`src/rtl/eq_band_sequencer.sv`:
```
// Sequencer for a cascaded Biquad peaking-EQ chain: strobes each band once per
// sample in cascade order and serialises queued gain updates between passes.
module eq_band_sequencer #(
    parameter int N_BANDS    = 5,
    parameter int FIFO_DEPTH = 4,
    parameter int SET_CYCLES = 4
) (
    input  logic               i_clk,
    input  logic               i_rst_n,
    input  logic               i_sample_valid,
    input  logic [31:0]        i_sample,
    input  logic               i_gain_valid,
    input  logic [2:0]         i_gain_band,
    input  logic [15:0]        i_gain_value,
    input  logic               i_clr_overrun,
    output logic               o_gain_ready,
    output logic [N_BANDS-1:0] o_set,
    output logic [15:0]        o_gain,
    output logic [N_BANDS-1:0] o_next,
    output logic [31:0]        o_data,
    output logic               o_done,
    output logic               o_busy,
    output logic               o_overrun
);
    localparam int PW = (FIFO_DEPTH > 1) ? $clog2(FIFO_DEPTH) : 1;
    localparam int CW = $clog2(FIFO_DEPTH + 1);
    localparam int BW = (N_BANDS > 1) ? $clog2(N_BANDS) : 1;
    localparam int WW = $clog2(SET_CYCLES);
    localparam logic [N_BANDS-1:0] W_ONE = N_BANDS'(1);

    typedef enum logic [1:0] {
        S_IDLE,
        S_RUN,
        S_SET
    } state_t;

    state_t        r_state;
    logic [BW-1:0] r_bandCnt;
    logic          r_phase;
    logic [WW-1:0] r_waitCnt;
    logic          r_pendValid;
    logic [31:0]   r_pendData;
    logic [CW-1:0] r_count;
    logic [PW-1:0] r_wrPtr;
    logic [PW-1:0] r_rdPtr;
    logic [2:0]    r_fifoBand  [FIFO_DEPTH];
    logic [15:0]   r_fifoValue [FIFO_DEPTH];

    logic          w_push;
    logic          w_pop;
    logic          w_fifoEmpty;
    logic          w_entryAvail;
    logic [2:0]    w_headBand;
    logic [15:0]   w_headValue;
    logic          w_setLast;
    logic          w_sampleGo;
    logic [31:0]   w_startData;
    logic          w_sampleDrop;
    logic [CW-1:0] w_countNext;

    // An empty FIFO forwards the arriving request so it can pop the same cycle.
    always_comb begin
        w_push       = i_gain_valid && o_gain_ready;
        w_fifoEmpty  = (r_count == '0);
        w_entryAvail = !w_fifoEmpty || w_push;
        w_headBand   = w_fifoEmpty ? i_gain_band  : r_fifoBand[r_rdPtr];
        w_headValue  = w_fifoEmpty ? i_gain_value : r_fifoValue[r_rdPtr];
        w_setLast    = (r_state == S_SET) && (r_waitCnt == WW'(SET_CYCLES - 1));
        w_sampleGo   = ((r_state == S_IDLE) && (i_sample_valid || r_pendValid)) ||
                       (w_setLast && (r_pendValid || i_sample_valid));
        w_startData  = r_pendValid ? r_pendData : i_sample;
        w_pop        = !w_sampleGo && w_entryAvail &&
                       ((r_state == S_IDLE) || w_setLast);
        w_sampleDrop = i_sample_valid &&
                       ((r_state == S_RUN) || ((r_state == S_SET) && r_pendValid));
        w_countNext  = r_count;
        if (w_push && !w_pop) begin
            w_countNext = r_count + 1'b1;
        end else if (!w_push && w_pop) begin
            w_countNext = r_count - 1'b1;
        end
    end

    always_ff @(posedge i_clk) begin
        if (w_push) begin
            r_fifoBand[r_wrPtr]  <= i_gain_band;
            r_fifoValue[r_wrPtr] <= i_gain_value;
        end
    end

    always_ff @(posedge i_clk or negedge i_rst_n) begin
        if (!i_rst_n) begin
            r_state      <= S_IDLE;
            r_bandCnt    <= '0;
            r_phase      <= 1'b0;
            r_waitCnt    <= '0;
            r_pendValid  <= 1'b0;
            r_pendData   <= '0;
            r_count      <= '0;
            r_wrPtr      <= '0;
            r_rdPtr      <= '0;
            o_gain_ready <= 1'b1;
            o_set        <= '0;
            o_gain       <= '0;
            o_next       <= '0;
            o_data       <= '0;
            o_done       <= 1'b0;
            o_busy       <= 1'b0;
            o_overrun    <= 1'b0;
        end else begin
            o_set        <= '0;
            o_done       <= 1'b0;
            r_count      <= w_countNext;
            o_gain_ready <= (w_countNext != CW'(FIFO_DEPTH));

            if (w_push) begin
                r_wrPtr <= (r_wrPtr == PW'(FIFO_DEPTH - 1)) ? '0 : r_wrPtr + 1'b1;
            end
            if (w_pop) begin
                r_rdPtr <= (r_rdPtr == PW'(FIFO_DEPTH - 1)) ? '0 : r_rdPtr + 1'b1;
            end

            // A new drop outranks a clear in the same cycle.
            if (w_sampleDrop) begin
                o_overrun <= 1'b1;
            end else if (i_clr_overrun) begin
                o_overrun <= 1'b0;
            end

            if (w_sampleGo) begin
                r_pendValid <= 1'b0;
            end else if ((r_state == S_SET) && i_sample_valid && !r_pendValid) begin
                r_pendValid <= 1'b1;
                r_pendData  <= i_sample;
            end

            if (w_sampleGo) begin
                r_state   <= S_RUN;
                r_bandCnt <= '0;
                r_phase   <= 1'b0;
                o_data    <= w_startData;
                o_next    <= W_ONE;
                o_busy    <= 1'b1;
            end else if (w_pop) begin
                r_state   <= S_SET;
                r_waitCnt <= '0;
                o_next    <= '0;
                o_busy    <= 1'b1;
                if (int'(w_headBand) < N_BANDS) begin
                    o_set  <= W_ONE << w_headBand;
                    o_gain <= w_headValue;
                end
            end else begin
                case (r_state)
                    S_RUN: begin
                        if (!r_phase) begin
                            r_phase <= 1'b1;
                            o_next  <= '0;
                        end else if (r_bandCnt == BW'(N_BANDS - 1)) begin
                            r_state <= S_IDLE;
                            o_next  <= '0;
                            o_done  <= 1'b1;
                            o_busy  <= 1'b0;
                        end else begin
                            r_bandCnt <= r_bandCnt + 1'b1;
                            r_phase   <= 1'b0;
                            o_next    <= W_ONE << (r_bandCnt + 1'b1);
                        end
                    end
                    S_SET: begin
                        if (w_setLast) begin
                            r_state <= S_IDLE;
                            o_busy  <= 1'b0;
                        end else begin
                            r_waitCnt <= r_waitCnt + 1'b1;
                        end
                    end
                    default: begin
                        r_state <= S_IDLE;
                        o_next  <= '0;
                        o_busy  <= 1'b0;
                    end
                endcase
            end
        end
    end
endmodule

```
`config.mk`:
```
export PLATFORM = asap7
export DESIGN_NAME = eq_band_sequencer
export DESIGN_NICKNAME = d
export VERILOG_FILES = /design/src/rtl/eq_band_sequencer.sv
export SDC_FILE = /design/constraint.sdc
export NUM_CORES = 1
export LEC_CHECK = 0
export BUFFER_PORTS_ARGS = -buffer_cell BUFx2_ASAP7_75t_R
export CAP_MARGIN = 20
export CORE_ASPECT_RATIO = 1.75
export CORE_MARGIN = 1.5
export CORE_UTILIZATION = 45
export CORNER = WC
export DETAILED_ROUTE_END_ITERATION = 8
export GPL_TIMING_DRIVEN = 0
export PLACE_DENSITY = 0.7
export SLEW_MARGIN = 10
export SYNTH_ARGS = -nofsm -noshare
export SYNTH_HDL_FRONTEND = slang
export SYNTH_SLANG_ARGS = --single-unit
```
`constraint.sdc`:
```
# times in ps, capacitances in fF
create_clock -name i_clk -period 460 [get_ports i_clk]
set_input_delay 92 -clock i_clk [delete_from_list [all_inputs] [get_ports i_clk]]
set_output_delay 92 -clock i_clk [all_outputs]
set_load 2 [all_outputs]
```
==> run metrics, run 1 <==
Cell Pwr Density 14,400 nW/µm²; fin crit period 472 ps; remaining antenna violation count 0; M2 wire length 931 µm; Die Span Y 25.3 µm; Crit path largest cell delay 100 ps; Async SR Flop Fraction 0.591; fin nets between 1,000 and 1,500; Vias/cell 6.54; max cap viols 0; GRT Total Usage 0.0876; synth unique cells 31; # rows 82; routed wl M3 1580 µm; vias in the first global route 8,268; XOR/XNOR share of the synthesized area 0.00880; Fin. Hold Viols 0; routed length on M4 between 200 and 250 µm; period utilization 1.03; post-synthesis adder-cell area fraction 0; RSZ-0062 raised after global routing true; initial core utilization 0.454; cell family with most CP delay compound AO/OA/AOI/OAI gates; failing checks setup timing; Sink Count 186; Place WS -38.1 ps; First-pass DRT Iterations 4; Post-Syn Instances 915; simple-gate share of the synthesized area 0.173; Layout area overhead 22.0%; Syn Area/Cell 0.139 µm²; Clock Skew about 10 ps; Fmax achieved 2120 MHz; CP Max Fanout 10; CTS root buffer BUFx8; mapped cell area 128 µm²; top sig layer M5; Worst Path Required 561 ps; YS warnings 1; IO Pins 118; WL final approximately 2800 µm; Rel. slew slack 0.667; critical-path cell list BUFx6f > NAND2x1 > OA211x2 > OR3x1 > OA211x2 > OR2x6 > BUFx12f > OA21x2; Pins Over Slew Limit 0; share of cells above drive strength 1 0.331; final design utilization 0.554; CTS Buf Count 17; latest clock arrival within the worst-skew pair 116 ps; Routed WL per cell 2.09 µm; largest net degree at the start of global routing 43; RePlAce Congestion 0.548; CP Class flip-flop to flip-flop; DPL Wire Length 2180 µm; part of the Yosys area used for sequential elements 0.501; Final Setup Violations 16; Overflow after GRT 0; Clock Path Buffers 2; crit path DAT 573 ps; Die Wd 15.7 µm; Vias ~8,900; Slowest cell on crit path DFFASRHQNx1; peak supply drop 4.26 mV; CTS tree built; setup TNS -143 ps; Pleak 1550 nW; Cell Area, Placed 147 µm²; Compound-Gate Fraction of Synth Area 0.237; Antenna Cells 0; status finished with violations; Crit path top cell by count OA211x2; Worst Max-Slew Pin Slew about 110 ps; Clock transition at path regs 20 ps; Top FF cell, synth DFFASRHQNx1; final instance area 156 µm²; first-pass GRT wire length 4360 µm; Worst setup SP type flip-flop; Buf/Inv on CP 2; IO Port Bufs 117; Core ar. 281 µm²; slack of the critical path -12.4 ps; Hold Path Class input pin to flip-flop; #FFs+latches synth roughly 190; die area between 300 and 400 µm²; DRT iter0 DRCs 204; largest family of logic cells by synthesized area compound AO/OA/AOI/OAI gates; CP endpoint kind flip-flop; DRC violations left 0; H-tree levels 4
-- cells in the final DEF (no fill, tap or decap), drive strengths merged, types with 2 or more instances in the layout --
master / n
AOI21: 33
DFFHQN: 76
BUF: 227
OR2: 6
NOR2: 96
OR3: 23
NAND2: 98
AO21: 99
AO32: 4
OA21: 59
TIEHI: 110
OAI21: 18
AND3: 9
OA211: 74
INV: 121
XNOR2: 6
DFFASRHQN: 110
OR4: 2
AND2: 11
-- kinds of logic (layout without fill, tap and decap cells) --
kind of cell	after synthesis	after routing
DFF	186	186
xor gates and xnor gates	7	7
other	1	110
and+or+nand+nor	249	249
buffers and inverters	182	348
AOI/OAI and AO/OA	290	290
-- metal layers --
layer,up-vias,global-route usage
M3,435,0.203
M4,70,0.0263
M6,0,0
M1,3407,-
M5,0,0.0229
M7,-,0
M2,4943,0.169
-- repair_timing --
action | 4_1_cts | 5_1_grt
setup buffers | 10 | 1
endpoints found under the hold margin | 12 | 0
hold buffers | 3 | 0
gates cloned | 1 | 0
pin swaps | 2 | 0
endpoints found under the setup margin | 32 | 84
resized for setup | 10 | 9
-- worst reg2reg max path: stages, from the launching register on --
cell	delay, ps
DFFASRHQNx1	100
BUFx6f	41
NAND2x1	14
OA211x2	53
OR3x1	51
OA211x2	75
OR2x6	54
BUFx12f	34
OA21x2	37
-- sequential cells by signal (all words and copies together) (netlist names) --
signal	flops
r_bandCnt	3
o_gain_ready	1
r_count	3
o_set	5
r_pendData	32
r_rdPtr	2
o_gain	16
r_fifoValue	64
r_wrPtr	2
r_pendValid	1
o_data	32
r_fifoBand	12
r_state	2
o_busy	1
r_phase	1
r_waitCnt	2
o_done	1
o_overrun	1
o_next	5
-- cell usage after synthesis (2+ instances only) --
cell | count | area [µm²]
INVx1 | 116 | 5.07
DFFASRHQNx1 | 110 | 41.7
AO21x1 | 99 | 8.66
NAND2x1 | 98 | 8.57
NOR2x1 | 96 | 8.40
DFFHQNx1 | 76 | 22.2
OA211x2 | 74 | 8.63
BUFx2 | 60 | 4.37
OA21x2 | 59 | 6.02
AOI21x1 | 33 | 3.85
OR3x1 | 23 | 2.01
OAI21x1 | 18 | 2.10
AND2x2 | 11 | 0.962
AND3x1 | 9 | 0.787
XNOR2x2 | 6 | 0.962
OR2x2 | 5 | 0.437
AO32x1 | 4 | 0.467
BUFx3 | 3 | 0.262
BUFx6f | 2 | 0.292
OR4x1 | 2 | 0.204
-- final cells by class --
| cell class | count | area (µm²) |
|---|---|---|
| buffer | 65 | 5.51 |
| clock buffer | 27 | 6.88 |
| clock inverter | 5 | 0.379 |
| fill | 1515 | 125 |
| inverter | 116 | 5.09 |
| multi-input combinational | 546 | 53.6 |
| sequential | 186 | 63.9 |
| tap | 164 | 4.78 |
| tie | 110 | 4.81 |
| timing repair buffer | 135 | 10.8 |
-- power breakdown --
group	total (W)	leakage, nW	internal (W)	switching, W
clock network	0.000396	153	0.000251	0.000145
registers	0.000816	509	0.000682	0.000134
logic	0.00103	886	0.000540	0.000485
total	0.00224	1550	0.00147	0.000764
-- path summary, 6_finish.rpt --
check                       startpoint             end  slack [ps]  cells past startpoint
min in group asynchronous      i_rst_n        o_set[3]          20                      3
min reg2reg                 o_data[13]      o_data[13]          83                      1
max                         r_rdPtr[1]      o_gain[15]         -12                      8
max in group asynchronous      i_rst_n  r_pendData[31]         302                      5
max reg2reg                 r_rdPtr[1]      o_gain[15]         -12                      8
min                        i_sample[8]   r_pendData[8]           9                      2
-- per-stage QoR --
stage / hold WS (ps) / instances / total power (W)
floorplan: 49.2 / 1024 / 0.00163
global placement: 83.7 / 1305 / 0.00181
detailed placement: 84.4 / 1308 / 0.00182
CTS: 6.40 / 1354 / 0.00225
global route: 2.86 / 1354 / 0.00232
finish: 9.30 / 1354 / 0.00224
Note: power is estimated with default switching activity, not from simulation.
==> run 2: changes to the inputs <==
- CTS_BUF_LIST: not set -> BUFx4_ASAP7_75t_R BUFx8_ASAP7_75t_R
- clock period: 460 -> 410 ps (I/O delays scaled with it)
==> run metrics, run 2 (synthesis results as in run 1) <==
status finished with violations; failing checks setup timing; Pleak 1500 nW (-2.9%); IO Port Bufs 117 (unchanged); peak supply drop 5.03 mV (+18%); max cap viols 0 (unchanged); remaining antenna violation count 0 (unchanged); first-pass GRT wire length 4430 µm (+1.6%); RR Endpoint o_gain[2]; DRC violations left 0 (unchanged); Hold Path Class input pin to asynchronous set/reset pin; Worst setup SP type flip-flop; final instance area 154 µm² (-1.2%); Non-Filler Instances 1,356 (+0.15%); Slowest cell on crit path DFFASRHQNx1; Clock Path Buffers 2 (unchanged); Core ar. 281 µm² (unchanged); Final Power 0.00238 W (+6.2%); Vias 8,823 (-0.36%); Sink Count 186 (unchanged); RePlAce Congestion 0.586 (+6.9%); DPL Wire Length 2150 µm (-1.1%); Final Setup Violations 19 (+3); slack of the critical path -53.2 ps (-40.8 ps); H-tree levels 4 (unchanged); Cell Area, Placed 147 µm² (about the same); Crit path top cell by count BUFx6f; CP Max Fanout 10 (unchanged); Biggest register r_fifoValue; CTS root buffer BUFx8; CTS Buf Count 17 (unchanged); Vias/cell 6.51 (-0.51%); CTS tree built; Worst Path Required 475 ps (-86 ps); Die Span Y 25.3 µm (unchanged); reg2reg path depth 9 (+1); Routed WL per cell 2.10 µm (+0.20%); Crit. Startpoint r_rdPtr[1]; CP Class flip-flop to flip-flop; Rel. slew slack 0.658 (-0.00911); Antenna Cells 0 (unchanged); IO Pins 118 (unchanged); top flop regs r_fifoValue: 64 flops, o_data: 32 flops, r_pendData: 32 flops; Die Wd 15.7 µm (unchanged); final design utilization 0.548 (-0.00643); max reg flops 64 (unchanged); placed insts 1,307 (-0.076%); CP endpoint kind flip-flop; WL final 2840 µm (+0.35%); r2r setup slk -53 ps (-41 ps); Crit path largest cell delay 101 ps (about the same); Clock Skew 6.91 ps (-3.12 ps); Worst Max-Slew Pin Slew 110 ps (+2.92 ps); Fin. Hold Viols 0 (unchanged); latest clock arrival within the worst-skew pair 94 ps (-22 ps); fin crit period 463 ps (-9.24 ps); RSZ-0062 raised after global routing true; vias in the first global route 8,322 (+0.65%); First-pass DRT Iterations 4 (unchanged); die area 398 µm² (unchanged); critical-path cell list BUFx6f > BUFx6f > NAND2x2 > OA211x2 > AO21x1 > OA211x2 > BUFx6f > OAI21x1 > OA21x2; Clock transition at path regs 27 ps (+7 ps); period utilization 1.13 (+0.103); setup TNS -829 ps (-686 ps); most common cell after layout, fill and taps aside BUFx2; DRT iter0 DRCs 213 (+4.4%); largest net degree at the start of global routing 47 (+9.3%); Pins Over Slew Limit 0 (unchanged); Fmax achieved 2160 MHz (+2.0%); crit path DAT 528 ps (-46 ps); # rows 82 (unchanged); GRT Total Usage 0.0881 (+0.000544); fin nets 1,235 (+0.16%); share of cells above drive strength 1 0.336 (+0.00532); Overflow after GRT 0 (unchanged); Cell Pwr Density 15,400 nW/µm² (+7.4%); most frequent cells in the layout BUFx2 (162), INVx1 (113), DFFASRHQNx1 (110), TIEHIx1 (110), AO21x1 (98); reg2reg start r_rdPtr[1]; Layout area overhead 20.6%; initial core utilization 0.454 (unchanged)
run 2: layout make-up:
type / count / area (µm²)
clock inverter: 10 / 0.802
fill: 1529 / 127
tap: 164 / 4.78
timing repair buffer: 145 / 11.6
inverter: 116 / 5.12
buffer: 57 / 5.29
clock buffer: 22 / 3.70
multi-input combinational: 546 / 53.8
tie: 110 / 4.81
sequential: 186 / 63.9
run 2: repair_timing:
action                     4_1_cts  5_1_grt
cloned                           1        0
hold buffers                     2        0
setup buffers                   17        6
gates resized for setup         34       11
pin swaps                        5       16
hold endpoints to repair        27        0
setup endpoints to repair      150      109
run 2: per-layer routing:
layer	vias up	GRT usage	routed length [µm]
M1	3411	-	-
M2	4909	0.176	966
M3	428	0.201	1560
M4	75	0.0238	226
M5	0	0.0252	86
M6	0	0	0
M7	-	0	0
run 2: stage by stage:
stage	setup slack, ps	hold slack, ps
global placement	-119	83.4
detailed placement	-85.3	84.1
CTS	-53.0	4.01
finish	-53.2	7.34
global route	-63.1	0.523
floorplan	-53.3	39.2
run 2: worst max path at each step:
stage              endpoint  slack (ps)  depth (start not counted)
5_1_grt           o_gain[0]         -63                          9
3_5_place_dp     o_gain[11]         -85                          8
3_3_place_gp   o_gain_ready        -119                          1
2_1_floorplan     o_gain[0]         -53                          9
6_report          o_gain[2]         -53                          9
4_1_cts           o_gain[2]         -53                          8
run 2: critical path, delay by kind of cell (launching register included):
family / cells / cell delay (ps)
buffers and inverters: 3 / 109
AND/OR/NAND/NOR: 1 / 11
flip-flops: 1 / 101
AO/OA/AOI/OAI: 5 / 210
run 2: power by group:
part	leakage, nW	switching (W)	total, W	internal, W
registers	509	0.000151	0.000913	0.000762
clock network	81.7	0.000147	0.000291	0.000144
logic	913	0.000552	0.00117	0.000619
==> run 3: changes to the inputs <==
- REMOVE_ABC_BUFFERS: not set -> 1
==> run metrics, run 3 (synthesis results as in run 1) <==
status finished with violations; failing checks setup timing; Crit path largest cell delay 110 ps (+8 ps); IO Port Bufs 117 (unchanged); CP endpoint kind flip-flop; max cap viols 0 (unchanged); Fin. Hold Viols 0 (unchanged); CTS tree built; Worst Path Required 474 ps (about the same); CP Class flip-flop to flip-flop; Worst Max-Slew Pin Slew 99.3 ps (-10.2 ps); CTS root buffer BUFx8; Die Span Y 25.3 µm (unchanged); Antenna Cells 0 (unchanged); peak supply drop 4.29 mV (-15%); Sw Ratio 0.351 (-0.00636); CTS Buf Count 17 (unchanged); Vias 8,987 (+1.9%); Pins Over Slew Limit 0 (unchanged); CP Max Fanout 8 (-2); Worst setup SP type flip-flop; Final Setup Violations 31 (+12); latest clock arrival within the worst-skew pair 96 ps (+2 ps); fin crit period 507 ps (+43.5 ps); # rows 82 (unchanged); Pleak 1680 nW (+12%); Core ar. 281 µm² (unchanged); placed insts 1,296 (-0.84%); Clk pwr share 0.113 (-0.009); H-tree levels 4 (unchanged); period utilization 1.24 (+0.106); combinational group share of total power 0.517 (+0.024); Biggest register r_fifoValue; Routed WL per cell 1.94 µm (-7.4%); WL final 2680 µm (-5.7%); Hold Path Class input pin to asynchronous set/reset pin; Rel. slew slack 0.690 (+0.0320); first-pass GRT wire length 4170 µm (-5.8%); top flop regs r_fifoValue: 64 flops, o_data: 32 flops, r_pendData: 32 flops; initial core utilization 0.454 (unchanged); GRT Total Usage 0.0815 (-0.00662); Buf/Inv on CP 3 (unchanged); RePlAce Congestion 0.536 (-8.5%); vias in the first global route 8,207 (-1.4%); routed wl M3 1430 µm (-8.5%); M2 wire length 936 µm (-3.1%); FF+latch area 63.9 µm² (unchanged); Overflow after GRT 0 (unchanged); IO Pins 118 (unchanged); slack of the critical path -96.6 ps (-43.5 ps); Sw Pwr 0.000868 W (+2.2%); share of cells above drive strength 1 0.356 (+0.0191); Sequential Power Share 0.371 (-0.013); Clock Skew 7.20 ps (+0.289 ps); max reg flops 64 (unchanged); Clock Path Buffers 2 (unchanged); cell family with most CP delay compound AO/OA/AOI/OAI gates; most common cell after layout, fill and taps aside BUFx2; RSZ-0062 raised after global routing true; Sink Count 186 (unchanged); crit path DAT 571 ps (+43 ps); Die Wd 15.7 µm (unchanged); Cell Pwr Density 15,400 nW/µm² (-0.19%); First-pass DRT Iterations 4 (unchanged); routed length on M4 253 µm (+12%); DRT iter0 DRCs 220 (+3.3%); footprint of the multi-input gates 55.0 µm² (+2.1%); Non-Filler Instances 1,382 (+1.9%); most frequent cells in the layout BUFx2 (150), INVx1 (113), DFFASRHQNx1 (110), TIEHIx1 (110), AO21x1 (98); Pint 0.00160 W (+5.0%); Fmax achieved 1970 MHz (-8.6%); Final Power 0.00247 W (+4.0%); DPL Wire Length 1860 µm (-14%); die area 398 µm² (unchanged); remaining antenna violation count 0 (unchanged); Clock transition at path regs 28 ps (about the same); critical-path cell list BUFx6f > BUFx12f > NAND2x1 > OA211x2 > OR3x1 > OA211x2 > BUFx6f > OAI21x1 > OA21x2; fin nets 1,261 (+2.1%); Vias/cell 6.50 (about the same); DRC violations left 0 (unchanged); Layout area overhead 25.7%; Slowest cell on crit path DFFASRHQNx1; largest net degree at the start of global routing 50 (+6.4%); fill cell count 1,442 (-5.7%)
==> run 3: changes by cell type in the layout (fill, tap and decap cells not counted), moves of 3 or more <==
cell | previous run | this run
AND2x4 | 1 | 4
AND3x1 | 8 | 5
BUFx12f | 1 | 12
BUFx2 | 162 | 150
BUFx6f | 13 | 36
INVx3 | 1 | 5
==> run 3: what timing repair did <==
| action | 4_1_cts | 5_1_grt |
|---|---|---|
| hold buffers | 2 | 0 |
| setup buffers | 40 | 20 |
| endpoints found under the setup margin | 128 | 92 |
| hold endpoints to repair | 29 | 0 |
| pin swaps | 13 | 14 |
| resized for setup | 56 | 22 |
| gates cloned | 2 | 2 |
==> run 3: power by group through the flow <==
stage	registers, W	clock network (W)	logic (W)
floorplan	0.000956	0	0.000832
global placement	0.000974	0	0.000980
detailed placement	0.000930	0	0.00113
CTS	0.000916	0.000283	0.00124
global route	0.000929	0.000295	0.00134
finish	0.000916	0.000279	0.00128
==> run 3: final timing paths <==
path,from,end,slack [ps],cells past startpoint
max,r_rdPtr[1],o_gain[3],-97,9
min,i_rst_n,o_data[6],7,2
max reg2reg,r_rdPtr[1],o_gain[3],-97,9
min reg2reg,o_data[31],o_data[31],83,1
max in group asynchronous,i_rst_n,o_set[0],229,4
min in group i_clk,i_sample[29],r_pendData[29],17,2
==> run 3: routing by layer <==
layer,share of wire,GRT usage
M7,0,0
M6,0,0
M5,0.023,0.0232
M4,0.094,0.0269
M3,0.53,0.175
M2,0.35,0.171
==> run 3: stage by stage <==
step	utilization	hold WS, ps	TNS, ps	area, µm²	worst slack, ps
CTS	0.564	5.06	-1627	158	-92.3
global placement	0.500	83.3	-75753	140	-681
global route	0.571	0.441	-2252	160	-107
detailed placement	0.529	83.8	-9198	149	-229
finish	0.571	6.99	-1723	160	-96.6
floorplan	-	39.2	-49554	127	-511
==> run 3: layout make-up <==
class,count,area share
well taps,164,0.0298
repair buffers,225,0.140
multi-input cells,549,0.343
tie cells,110,0.0300
inverters,116,0.0326
flip-flops and latches,186,0.398
clock buffers,19,0.0203
clock inverters,13,0.00618
